[config.mk]
export PLATFORM = ihp-sg13g2
export DESIGN_NAME = ahb_cmd_arbiter
export DESIGN_NICKNAME = d
export VERILOG_FILES = /design/src/rtl/ahb_pkg.sv /design/src/rtl/ahb_arb_pick.sv /design/src/rtl/ahb_cmd_arbiter.sv
export SDC_FILE = /design/constraint.sdc
export NUM_CORES = 1
export LEC_CHECK = 0
export BUFFER_PORTS_ARGS = -buffer_cell sg13g2_buf_1
export CAP_MARGIN = 30
export CORE_MARGIN = 35
export CORE_UTILIZATION = 25
export CTS_BUF_LIST = sg13g2_buf_4 sg13g2_buf_8
export CTS_CLUSTER_SIZE = 8
export DETAILED_ROUTE_END_ITERATION = 8
export GPL_ROUTABILITY_DRIVEN = 0
export GPL_TIMING_DRIVEN = 0
export SYNTH_ARGS = -nofsm -noshare
export SYNTH_HDL_FRONTEND = slang
export SYNTH_HIERARCHICAL = 1
export SYNTH_SLANG_ARGS = --single-unit
[constraint.sdc]
create_clock -name hclk -period 1.6 [get_ports hclk]
set_input_delay 0.32 -clock hclk [delete_from_list [all_inputs] [get_ports hclk]]
set_output_delay 0.32 -clock hclk [all_outputs]
set_load 0.05 [all_outputs]
[src/rtl/ahb_pkg.sv]
// rtl/ahb_pkg.sv - AHB burst/transfer/size constants and command arbiter state encoding
package ahb_pkg;

  localparam logic [2:0] BST_SINGLE = 3'd0;
  localparam logic [2:0] BST_INCR   = 3'd1;
  localparam logic [2:0] BST_WRAP4  = 3'd2;
  localparam logic [2:0] BST_INCR4  = 3'd3;
  localparam logic [2:0] BST_WRAP8  = 3'd4;
  localparam logic [2:0] BST_INCR8  = 3'd5;
  localparam logic [2:0] BST_WRAP16 = 3'd6;
  localparam logic [2:0] BST_INCR16 = 3'd7;

  localparam logic [1:0] TRANS_IDLE   = 2'b00;
  localparam logic [1:0] TRANS_BUSY   = 2'b01;
  localparam logic [1:0] TRANS_NONSEQ = 2'b10;
  localparam logic [1:0] TRANS_SEQ    = 2'b11;

  localparam logic [2:0] SIZE_BYTE = 3'd0;
  localparam logic [2:0] SIZE_HALF = 3'd1;
  localparam logic [2:0] SIZE_WORD = 3'd2;

  typedef enum logic [1:0] {
    IDLE   = 2'd0,
    CMD    = 2'd1,
    BEAT   = 2'd2,
    RDWAIT = 2'd3
  } arb_state_e;

  // Undefined-length INCR is issued as a single beat by this arbiter.
  function automatic logic [4:0] burst_beats(input logic [2:0] burst);
    logic [4:0] n;
    case (burst)
      BST_WRAP4, BST_INCR4:   n = 5'd4;
      BST_WRAP8, BST_INCR8:   n = 5'd8;
      BST_WRAP16, BST_INCR16: n = 5'd16;
      default:                n = 5'd1;
    endcase
    return n;
  endfunction

endpackage

[src/rtl/ahb_arb_pick.sv]
// rtl/ahb_arb_pick.sv - combinational winner pick: search starts at ptr+1 modulo NREQ
module ahb_arb_pick #(
  parameter int NREQ = 2
) (
  input  logic [NREQ-1:0] req,
  input  logic [1:0]      ptr,
  output logic [NREQ-1:0] gnt_oh,
  output logic [1:0]      gnt_idx
);

  // Walk the search order backwards so the earliest candidate overwrites later ones.
  always_comb begin
    gnt_idx = '0;
    for (int off = NREQ - 1; off >= 0; off--) begin
      for (int j = 0; j < NREQ; j++) begin
        if (req[j] && (j == ((int'(ptr) + 1 + off) % NREQ))) gnt_idx = 2'(j);
      end
    end
    gnt_oh = '0;
    for (int j = 0; j < NREQ; j++) gnt_oh[j] = req[j] && (gnt_idx == 2'(j));
  end

endmodule

[src/rtl/ahb_cmd_arbiter.sv]
// rtl/ahb_cmd_arbiter.sv - NREQ-to-1 AHB command arbiter with read response routing
// AHB_ARB_RR_EN selects round-robin arbitration; fixed lowest-index priority otherwise.
module ahb_cmd_arbiter
  import ahb_pkg::*;
#(
  parameter int NREQ = 2
) (
  input  logic              hclk,
  input  logic              hresetn,
  input  logic [NREQ-1:0]   req_vld_i,
  output logic [NREQ-1:0]   req_rdy_o,
  input  logic [NREQ-1:0]   req_wr_i,
  input  logic [NREQ-1:0]   req_rd_i,
  input  logic [3*NREQ-1:0] req_size_i,
  input  logic [3*NREQ-1:0] req_burst_i,
  input  logic [32*NREQ-1:0] req_addr_i,
  input  logic [32*NREQ-1:0] req_wdata_i,
  output logic [NREQ-1:0]   rsp_vld_o,
  output logic [31:0]       rsp_rdata_o,
  input  logic [NREQ-1:0]   rsp_rdy_i,
  output logic              m_din_vld_o,
  output logic              m_wr_en_o,
  output logic              m_rd_en_o,
  output logic [2:0]        m_data_size_o,
  output logic [2:0]        m_burst_o,
  output logic [31:0]       m_addr_o,
  output logic [31:0]       m_wdata_o,
  output logic              m_dout_rdy_o,
  input  logic              m_din_rdy_i,
  input  logic              m_dout_vld_i,
  input  logic [31:0]       m_rdata_i,
  output logic [1:0]        owner_o
);

  arb_state_e state, state_nxt;
  logic [4:0] cnt, rd_pend, beats;
  logic       is_rd;
  logic [1:0] rr_ptr, win_idx;
  logic [NREQ-1:0] win_oh;
  logic       any_req, cmd_vld, accept, cmd_rd, rd_active, dout_hs;

  logic        sel_vld, sel_wr, sel_rd, sel_rsp_rdy;
  logic [2:0]  sel_size, sel_burst;
  logic [31:0] sel_addr, sel_wdata;

  ahb_arb_pick #(.NREQ(NREQ)) u_pick (
    .req     (req_vld_i),
    .ptr     (rr_ptr),
    .gnt_oh  (win_oh),
    .gnt_idx (win_idx)
  );

  assign any_req = |win_oh;

`ifdef AHB_ARB_RR_EN
  always_ff @(posedge hclk or negedge hresetn) begin
    if (!hresetn)                      rr_ptr <= 2'(NREQ - 1);
    else if (state == IDLE && any_req) rr_ptr <= win_idx;
  end
`else
  assign rr_ptr = 2'(NREQ - 1);
`endif

  always_comb begin
    sel_vld     = 1'b0;
    sel_wr      = 1'b0;
    sel_rd      = 1'b0;
    sel_rsp_rdy = 1'b0;
    sel_size    = '0;
    sel_burst   = '0;
    sel_addr    = '0;
    sel_wdata   = '0;
    for (int i = 0; i < NREQ; i++) begin
      if (owner_o == 2'(i)) begin
        sel_vld     = req_vld_i[i];
        sel_wr      = req_wr_i[i];
        sel_rd      = req_rd_i[i];
        sel_rsp_rdy = rsp_rdy_i[i];
        sel_size    = req_size_i[3*i +: 3];
        sel_burst   = req_burst_i[3*i +: 3];
        sel_addr    = req_addr_i[32*i +: 32];
        sel_wdata   = req_wdata_i[32*i +: 32];
      end
    end
  end

  // Valid is gated by the owner's request so a withdrawn command can never be accepted.
  assign cmd_vld   = (state == CMD) && sel_vld;
  assign accept    = cmd_vld && m_din_rdy_i;
  assign cmd_rd    = sel_rd && !sel_wr;
  assign beats     = burst_beats(sel_burst);
  assign rd_active = (rd_pend != 5'd0);
  assign dout_hs   = m_dout_vld_i && m_dout_rdy_o;

  always_comb begin
    state_nxt = state;
    case (state)
      IDLE:   if (any_req) state_nxt = CMD;
      CMD: begin
        if (!sel_vld)               state_nxt = IDLE;
        else if (accept) begin
          if (beats > 5'd1)         state_nxt = BEAT;
          else if (cmd_rd)          state_nxt = RDWAIT;
          else                      state_nxt = IDLE;
        end
      end
      BEAT:   if (m_din_rdy_i && cnt == 5'd1) state_nxt = is_rd ? RDWAIT : IDLE;
      RDWAIT: if (rd_pend == 5'd0 || (rd_pend == 5'd1 && dout_hs)) state_nxt = IDLE;
      default: state_nxt = IDLE;
    endcase
  end

  always_ff @(posedge hclk or negedge hresetn) begin
    if (!hresetn) begin
      state   <= IDLE;
      owner_o <= 2'd0;
      cnt     <= 5'd0;
      rd_pend <= 5'd0;
      is_rd   <= 1'b0;
    end else begin
      state <= state_nxt;
      if (state == IDLE && any_req) owner_o <= win_idx;
      if (accept) begin
        cnt   <= beats - 5'd1;
        is_rd <= cmd_rd;
      end else if (state == BEAT && m_din_rdy_i) begin
        cnt <= cnt - 5'd1;
      end
      if (accept && cmd_rd) rd_pend <= beats;
      else if (dout_hs)     rd_pend <= rd_pend - 5'd1;
    end
  end

  assign m_din_vld_o   = cmd_vld;
  assign m_wr_en_o     = cmd_vld && sel_wr;
  assign m_rd_en_o     = cmd_vld && cmd_rd;
  assign m_data_size_o = cmd_vld ? sel_size  : 3'd0;
  assign m_burst_o     = cmd_vld ? sel_burst : 3'd0;
  assign m_addr_o      = cmd_vld ? sel_addr  : 32'd0;
  assign m_wdata_o     = cmd_vld ? sel_wdata : 32'd0;
  assign m_dout_rdy_o  = rd_active && sel_rsp_rdy;
  assign rsp_rdata_o   = rd_active ? m_rdata_i : 32'd0;

  always_comb begin
    req_rdy_o = '0;
    rsp_vld_o = '0;
    for (int i = 0; i < NREQ; i++) begin
      req_rdy_o[i] = accept && (owner_o == 2'(i));
      rsp_vld_o[i] = rd_active && m_dout_vld_i && (owner_o == 2'(i));
    end
  end

endmodule

---- Yosys cells after proc, flatten, opt, wreduce, memory -nomap -nowiden ----
Index checks and enable logic that the tools add are counted.
cells by class
  muxes and demuxes ....................... 37
  reduce and logical (&&, ||, !) cells .... 33
  eq/ne operators ......................... 17
  order comparisons ....................... 1
  add/subtract/negate cells ............... 3
operators with widths
  kind                                                                             number
  32-bit 2-to-1 mux                                                                7
  5-bit 2-to-1 mux                                                                 4
  1-bit logical AND                                                                19
  3-bit 2-to-1 mux                                                                 6
  2-bit 2-to-1 mux                                                                 8
  5-bit case mux with 3 select lines                                               1
  5-bit by 1-bit subtractor with 5-bit output, second input constant               3
  3-bit equality test, second input constant                                       4
  5-bit by 1-bit equality test with 1-bit output, second input constant            2
  1-bit 2-to-1 mux                                                                 10
  2-bit case mux with 4 select lines                                               1
  2-bit OR reduction                                                               4
  3-bit by 2-bit equality test with 1-bit output, second input constant            2
  2-bit zero test                                                                  3
  2-bit != test, second input constant                                             3
  5-bit by 1-bit greater-than comparator with 1-bit output, second input constant  1
  5-bit zero test                                                                  1
  5-bit nonzero test                                                               1
  2-bit by 1-bit equality test with 1-bit output, second input constant            2
  2-bit equality test, second input constant                                       2
  4-bit AND reduction                                                              1
  2-bit nonzero test                                                               2
  3-bit != test, second input constant                                             1
  1-bit equality test, second input constant                                       1
  other kinds (2)                                                                  2
word-level totals
  word-level logic and storage cells ...... 96
  input bits .............................. 184
  flip-flop bits (word level) ............. 15
  output and inout port bits .............. 112

---- Longest topological paths before layout ----
Gate-level depths: netlist of run 1.
  word-level depth ........................ 11
  gate-level depth with buffers ........... 8

---- By module ----
The synthesis of run 1 kept the hierarchy.
modules (own cells, without submodules)
  module           area an instance (µm²)  cells an instance  times used  seq. area each (µm²)
  ahb_cmd_arbiter  4160.3                  398                1           734.8
  ahb_arb_pick     54.4                    7                  1           0.0

---- Least setup slack after synthesis of run 1 ----
Ideal clock, no wire load.
  path type ............................... register to output
  start ................................... register owner_o[0]
  end ..................................... output port rsp_vld_o[0]
  path buffers ............................ 3
  setup slack ............................. -115 ps
  cell stages (with the launch flop) ...... 5
  arrival time ............................ 1395 ps
  cells stage by stage .................... dfrbpq_1 > buf_8 > buf_1 > buf_1 > nor4_1
between the ends
  cells in the longest elaborated chain, start to end .. 2
RTL lines
  item                    line                    RTL
  from (decl)             ahb_cmd_arbiter.sv:32   output logic [1:0] owner_o
  from (signal assigned)  ahb_cmd_arbiter.sv:122  if (state == IDLE && any_req) owner_o <= win_idx;
  2-bit zero test         ahb_cmd_arbiter.sv:149  rsp_vld_o[i] = rd_active && m_dout_vld_i && (owner_o == 2'(i));
  1-bit logical AND       ahb_cmd_arbiter.sv:149
  to (decl)               ahb_cmd_arbiter.sv:18   output logic [NREQ-1:0] rsp_vld_o,
Every way passes these cells.

---- Worst setup path in the final report of run 1 ----
  start ................................... register owner_o[0]
  end ..................................... output port m_wdata_o[28]
between the ends
  cells in the longest elaborated chain, start to end .. 5
  elaborated cells on any way between the ends .. 8
  classes of those cells .................. 1 x eq/ne; 5 x mux; 2 x reduce/logical
RTL lines
  item                            line                    RTL
  2-bit zero test                 ahb_cmd_arbiter.sv:74   if (owner_o == 2'(i)) begin
  1-bit 2-to-1 mux (2 in series)  ahb_cmd_arbiter.sv:74
  1-bit logical AND               ahb_cmd_arbiter.sv:88   assign cmd_vld = (state == CMD) && sel_vld;
  32-bit 2-to-1 mux (*)           ahb_cmd_arbiter.sv:140  assign m_wdata_o = cmd_vld ? sel_wdata : 32'd0;
  to (decl)                       ahb_cmd_arbiter.sv:27   output logic [31:0] m_wdata_o,
Mark *: on every way between the ends. The rest lies on a longest branch, timed or not.

==> metrics.csv, run 1 <==
metric,value,unit
gr-usage-all-layers,8.35,%
path_clk_slew,0.04,ns
fin_ws,0.00425,ns
multiInputGateArea,3350,µm²
grt_pass1_vias,3976,
stdcell_area,8930,µm²
reg2reg_depth,9,
initial_core_util,26.0,%
critPathSlowestCell,dfrbpq_2,
critPathCaptureType,primary output,
wl_per_cell,35.2,µm
h-tree-depth,2,
finalSetupViolations,0,
die_w,200,µm
hold_viol,0,
cp.required,1.28,ns
postCtsHoldBufs,0,
core,16200,µm²
drive_gt1_share,29.9,%
hp-class,register to register,
hpwlAfterDp,21.9,mm
slew_viol_final,0,
critPathLaunch,owner_o[0],
critPathTopFamily,buffers and inverters,
drt-total-wl,26.2,mm
start_kind,register,
path_buf_inv,6,
tns,0,ns
cp_common_cell,buf_16,
path_max_fanout,8,
std_cell_rows,33,
overflow,0,
taps,0,
n_antenna_cell,0,
cts_tree,done,
vias,3929,
io_pins,296,
synth.avg_cell_area,10.4,µm²
first_iter_violations,263,
cts.sinks,15,
p_leak,551,nW
utilization,55.2,%
crit_end,m_wdata_o[28],
grt_max_degree,9,
dp_cells,731,
worst-path-stages,9,
slowest_delay,0.23,ns
worstSkewPairLatency,0.19,ns
via_per_inst,5.27,
regToRegSetupSlack,0.20,ns
ant_nets,0,
max-slew-margin-rel,83.5,%
instances_no_fill,745,
yosysWarnings,4,
critPathKind,register to primary output,
status,"finished, final reports clean",
arrival,1.28,ns
max_slew.worst_pin.slew,0.415,ns
fin_nets,930,
power_density,608,nW/µm²
period_share,99.7,%
rr_startpoint,owner_o[0],
clock_path_buffers,2,
area_delta_synth_final,112,%
period_needed,1.60,ns
drv_cap,0,
max_freq,0.627,GHz
syn_inst,404,
grt_antenna_before_repair,0,
post-route-drc-count,0,
die_area,39900,µm²
synth_area,4210,µm²
rsz0062_at_grt,true,
placed_area,6600,µm²
hold_slack,0.295,ns
worstPathCellList,mux2_1 > nand3_1 > buf_4 > buf_8 > buf_16 > buf_16 > buf_16 > nor2_2 > buf_8,
dr.pass1.iters,4,
die_y,200,µm
grt_pass1_wl,35.0,mm
r2r_end,rd_pend[2],
power,5.43,mW
max-vdd-ir-drop,10.1,mV
place_ws,-0.471,ns
skew,0.00628,ns
regArea,740,µm²
fillers,917,
root_buffer,buf_4,
drv_fanout,0,
io_buffer_count,295,
cts_buffers,5,
==> what timing repair did <==
action | 4_1_cts | 5_1_grt
endpoints found under the setup margin | 103 | 98
resized for setup | 343 | 59
pin swaps | 56 | 6
setup buffers | 5 | 4
cloned | 0 | 0
==> placed cells by master, fill, tap and decap left out, types with 2 or more instances in the layout <==
cell type and count:
buf_4 29, or3_1 2, nand2b_1 8, buf_1 228, mux2_1 10, nor4_2 3
nor4_1 2, nor2_1 18, nand2_1 6, buf_16 15, inv_1 14, o21ai_1 10
buf_8 72, a22oi_1 3, nand3_1 4, nor2b_1 35, tiehi 2, and2_1 71
dfrbpq_1 12, a21oi_1 82, dfrbpq_2 3, nor2_2 68, a21o_1 5, buf_2 28
nor3_1 5
==> layer usage <==
metal   share of wire, %  routed length (µm)  vias to the layer above  global-route usage, %
Metal3                49               12700                      112                   14.1
Metal2                47               12400                     1804                   19.4
Metal1                 -                   -                     2013                      -
Metal4               4.3                1120                        0                  0.487
Metal5                 0                   0                        -                      0
==> worst min-delay path by stage <==
| stage | start | end | slack (ns) | cells after the start |
|---|---|---|---|---|
| after detailed placement | cnt[4] | cnt[4] | 0.29 | 2 |
| after global routing | cnt[2] | cnt[2] | 0.32 | 2 |
| after global placement | cnt[4] | cnt[4] | 0.29 | 2 |
| final | cnt[4] | cnt[4] | 0.30 | 2 |
| after floorplan | cnt[4] | cnt[4] | 0.27 | 2 |
| after CTS | cnt[4] | cnt[4] | 0.30 | 2 |
==> state kept, by name, summed over array words and instances (netlist names) <==
name     flops
cnt          5
rd_pend      5
owner_o      2
state        2
is_rd        1
==> final cells by class <==
cell class | instances | area share (%)
clock inverter | 1 | 0.0610
timing repair buffer | 335 | 46.1
clock buffer | 5 | 0.813
inverter | 15 | 1.08
sequential | 15 | 8.29
multi-input combinational | 339 | 37.6
buffer | 32 | 5.81
tie | 3 | 0.244
==> worst register-to-register path: cells and delay by family, from the launching register on <==
kind / cells / stage delay [ns]
buffers and inverters: 4 / 0.36
DFF: 1 / 0.23
muxes: 2 / 0.36
and+or+nand+nor: 3 / 0.31
==> where the power goes <==
| part | internal, mW | switching [mW] |
|---|---|---|
| clock | 0.116 | 0.0949 |
| combinational | 1.86 | 2.49 |
| sequential | 0.746 | 0.122 |
No activity file was read; power rests on OpenSTA's default activity.
==> run 2: changes to the inputs <==
==> constraint.sdc (replaced) <==
create_clock -name hclk -period 2 [get_ports hclk]
set_input_delay 0.4 -clock hclk [delete_from_list [all_inputs] [get_ports hclk]]
set_output_delay 0.4 -clock hclk [all_outputs]
set_load 0.02 [all_outputs]
==> metrics.csv, run 2 (synthesis results as in run 1) <==
metric,value,unit
hp-class,register to register,
p_leak,604,nW
utilization,41.5,%
rr_startpoint,owner_o[0],
max_slew.worst_pin.slew,0.414,ns
via_per_inst,4.93,
critPathLaunch,owner_o[0],
most-common-layout-cells,"319 x buf_1, 85 x nor2_1, 82 x a21oi_1",
placed_area,6580,µm²
die_w,200,µm
ant_nets,0,
post-cts-setup-buffer-count,0,
period_share,93.7,%
rsz0062_at_grt,false,
max-vdd-ir-drop,4.04,mV
arrival,1.47,ns
root_buffer,buf_4,
grt_pass1_wl,32.2,mm
max-slew-margin-rel,83.5,%
critPathKind,register to primary output,
dr.pass1.iters,4,
cp.required,1.60,ns
std_cell_rows,33,
drive_gt1_share,6.92,%
instances_no_fill,737,
fin_nets,922,
die_y,200,µm
cts.sinks,15,
min_to,cnt[4],
hold_slack,0.293,ns
finalSetupViolations,0,
initial_core_util,26.0,%
core,16200,µm²
first_iter_violations,193,
hold_viol,0,
cts_buffers,5,
biggestRegsByFlops,"cnt x5, rd_pend x5",
worstSkewPairLatency,0.18,ns
slew_viol_final,0,
fillers,1132,
overflow,0,
min_from,cnt[4],
clock_path_buffers,2,
path_clk_slew,0.03,ns
drt-total-wl,23.9,mm
period_needed,1.87,ns
area_delta_synth_final,59.6,%
taps,0,
power_density,434,nW/µm²
drv_cap,0,
die_area,39900,µm²
post-route-drc-count,0,
path_max_fanout,8,
n_antenna_cell,0,
final_common_cell,buf_1,
io_pins,296,
wl_per_cell,32.4,µm
dp_cells,731,
tns,0,ns
skew,0.00410,ns
hpwlAfterDp,21.9,mm
cts_tree,done,
reg2reg_depth,7,
vias,3635,
max_freq,0.534,GHz
holdPathStages,2,
io_buffer_count,295,
grt_pass1_vias,3700,
stdcell_area,6710,µm²
grt_max_degree,9,
r2r_end,rd_pend[3],
critPathCaptureType,primary output,
grt_antenna_before_repair,0,
regToRegSetupSlack,0.69,ns
start_kind,register,
drv_fanout,0,
h-tree-depth,2,
gr-usage-all-layers,7.72,%
status,"finished, final reports clean",
run 2: cell count changes in the layout (fill, tap and decap cells not counted):
| cell | before | now |
|---|---|---|
| buf_1 | 228 | 319 |
| nor4_2 | 3 | 0 |
| buf_8 | 72 | 1 |
| nor2_1 | 18 | 85 |
| dfrbpq_1 | 12 | 15 |
| buf_4 | 29 | 7 |
| buf_16 | 15 | 0 |
| nor4_1 | 2 | 5 |
| nor2_2 | 68 | 1 |
| dfrbpq_2 | 3 | 0 |
| buf_2 | 28 | 37 |
run 2: timing repair:
item / CTS / global route
endpoints found under the setup margin: 56 / 59
resized for setup: 2 / 26
hold buffers: 0 / 0
run 2: layout make-up:
cell class,instances,area [µm²],area share (%)
Inverter,15,96.2,1.43
Timing Repair Buffer,326,2420,36.1
Buffer,33,283,4.22
Multi-Input combinational cell,339,3080,45.9
Tie cell,3,21.8,0.324
Clock buffer,5,72.6,1.08
Clock inverter,1,5.44,0.0811
Sequential cell,15,735,10.9
run 2: layer usage:
layer	vias to the layer above	routed length, µm	track usage, %
Metal1	1990	-	-
Metal2	1581	11400	17.6
Metal3	64	12100	13.7
Metal4	0	342	0
Metal5	-	0	0
run 2: worst max path at each step:
stage / slack [ns] / to
after CTS: 0.003 / m_burst_o[0]
after floorplan: 0.54 / m_addr_o[0]
final: 0.13 / m_rd_en_o
after detailed placement: -0.06 / m_wdata_o[26]
after global routing: 0.01 / m_addr_o[13]
after global placement: 0.19 / m_addr_o[14]
run 2: stage by stage:
stage	power (mW)	setup WS (ns)
after floorplan	1.97	0.541
after global placement	2.61	0.192
after detailed placement	2.72	-0.0639
after CTS	2.90	0.00287
after global routing	3.16	0.0127
final	2.91	0.126
run 2: critical path: stages (launching register included):
cell and delay [ns]:
dfrbpq_1 0.20, buf_8 0.10, mux2_1 0.17, nand3_1 0.05
buf_4 0.12, buf_2 0.10, buf_4 0.12, buf_2 0.10
buf_2 0.13, nor2_1 0.06, buf_1 0.13
run 2: power breakdown:
group	switching, mW	total, mW	internal, mW
Sequential	0.0854	0.678	0.592
Clock	0.0712	0.165	0.0929
Combinational	1.27	2.07	0.798
==> run 3: changes to the inputs <==
--- a/config.mk
+++ b/config.mk
@@ -7,6 +7,7 @@
 export LEC_CHECK = 0
 export BUFFER_PORTS_ARGS = -buffer_cell sg13g2_buf_1
 export CAP_MARGIN = 30
+export CORE_ASPECT_RATIO = 1.5
 export CORE_MARGIN = 35
 export CORE_UTILIZATION = 25
 export CTS_BUF_LIST = sg13g2_buf_4 sg13g2_buf_8
==> metrics.csv, run 3 (synthesis results as in run 1) <==
metric,value,unit
max-vdd-ir-drop,6.55,mV
power_switching_share,48.0,%
hold_slack,0.293,ns
biggestRegsByFlops,"cnt x5, rd_pend x5",
die_area,40300,µm²
regToRegSetupSlack,0.62,ns
min_to,cnt[4],
h-tree-depth,2,
drt-total-wl,24.4,mm
root_buffer,buf_8,
hpwlAfterDp,22.4,mm
core,16400,µm²
worstSkewPairLatency,0.14,ns
die_w,176,µm
period_needed,1.86,ns
grt_pass1_vias,3615,
switchingPower,1.46,mW
path_buf_inv,7,
initial_core_util,25.7,%
skew,0.00146,ns
die_y,229,µm
taps,0,
fillers,1179,
rr_startpoint,owner_o[0],
rsz0062_at_grt,false,
pwr-share-clk,9.0,%
r2r_end,rd_pend[4],
power_density,448,nW/µm²
critPathSlowestCell,buf_2,
slowest_delay,0.13,ns
critPathLaunch,req_vld_i[1],
tns,0,ns
critPathKind,primary input to primary output,
p_leak,608,nW
instances_no_fill,738,
io_buffer_count,295,
via_per_inst,5.00,
critPathCaptureType,primary output,
cts_tree,done,
overflow,0,
slew_viol_final,0,
critPathTopFamily,buffers and inverters,
hold_viol,0,
cp_common_cell,buf_2,
area_delta_synth_final,61.0,%
drive_gt1_share,7.05,%
grt_max_degree,9,
cts.sinks,15,
most-common-layout-cells,"319 x buf_1, 85 x nor2_1, 82 x a21oi_1",
min_from,cnt[4],
path_clk_slew,0.02,ns
finalSetupViolations,0,
vias,3690,
reg2reg_depth,7,
n_antenna_cell,0,
max_slew.worst_pin.slew,0.449,ns
clock_path_buffers,2,
hp-class,register to register,
io_pins,296,
std_cell_rows,41,
p_comb_share,68.7,%
dr.pass1.iters,4,
ant_nets,0,
cp.required,1.60,ns
grt_antenna_before_repair,0,
status,"finished, final reports clean",
worstPathCellList,buf_1 > mux2_1 > nand3_1 > buf_4 > buf_2 > buf_4 > buf_2 > buf_2 > nor2_1 > buf_2,
max-slew-margin-rel,82.1,%
cts_buffers,5,
period_share,92.8,%
final_common_cell,buf_1,
arrival,1.46,ns
drv_fanout,0,
dp_cells,731,
max_freq,0.539,GHz
seq_power_share,22.4,%
holdPathStages,2,
start_kind,primary input,
grt_pass1_wl,32.8,mm
fin_nets,923,
drv_cap,0,
gr-usage-all-layers,7.84,%
first_iter_violations,164,
post-route-drc-count,0,
internal_power,1.58,mW
path_max_fanout,8,
wl_per_cell,33.1,µm
==> run 3: cell count changes in the layout (fill, tap and decap cells not counted) <==
cell / change
buf_8: +5
buf_4: -4
==> run 3: power by group through the flow <==
stage / Clock [mW] / Combinational, mW / Sequential [mW]
final: 0.272 / 2.08 / 0.679
after global routing: 0.289 / 2.33 / 0.693
after CTS: 0.276 / 2.08 / 0.679
after detailed placement: 0 / 2.07 / 0.680
after global placement: 0 / 1.94 / 0.679
after floorplan: 0 / 1.29 / 0.671
==> run 3: how the worst max path moves through the flow <==
stage / endpoint / slack, ns / depth (start not counted)
2_1_floorplan: m_addr_o[0] / 0.54 / 6
3_3_place_gp: m_burst_o[1] / 0.16 / 8
3_5_place_dp: m_wdata_o[25] / -0.20 / 10
4_1_cts: m_wdata_o[30] / 0.0008 / 10
5_1_grt: m_data_size_o[1] / 0.01 / 10
6_report: m_addr_o[14] / 0.14 / 10
==> run 3: layout make-up <==
class                   count  area [µm²]  share of cell area [%]
multi-input cells         339        3080                    45.5
repair buffers            327        2430                    35.9
flip-flops and latches     15         735                    10.8
plain buffers              33         283                    4.18
clock buffers               5         118                    1.74
inverters                  15        96.2                    1.42
tie cells                   3        21.8                   0.321
clock inverters             1        5.44                  0.0804
==> run 3: worst min-delay path, stage by stage, from the launching register on <==
cell and delay, ns:
dfrbpq_1 0.17, o21ai_1 0.04, nand2_1 0.04
==> run 3: routing by layer <==
metal / vias up / wire length [µm] / part of all wire, % / track usage, %
Metal1: 1996 / - / - / -
Metal2: 1614 / 12700 / 52 / 19.3
Metal3: 80 / 11300 / 46 / 12.8
Metal4: 0 / 442 / 1.8 / 0
Metal5: - / 0 / 0 / 0
==> run 3: what timing repair did <==
| item | in CTS | in global routing |
|---|---|---|
| endpoints found under the setup margin | 48 | 50 |
| setup buffers | 0 | 1 |
| resized for setup | 10 | 20 |
| hold buffers | 0 | 0 |
| pin swaps | 0 | 0 |
==> run 3: stage by stage <==
step / setup slack [ns] / util, % / total power [mW] / cell area [µm²]
2_1_floorplan: 0.541 / - / 1.97 / 4210
3_3_place_gp: 0.159 / 38.8 / 2.62 / 6360
3_5_place_dp: -0.196 / 40.2 / 2.75 / 6580
4_1_cts: 0.000809 / 41.1 / 3.04 / 6720
5_1_grt: 0.0132 / 41.4 / 3.31 / 6770
6_report: 0.145 / 41.4 / 3.03 / 6770
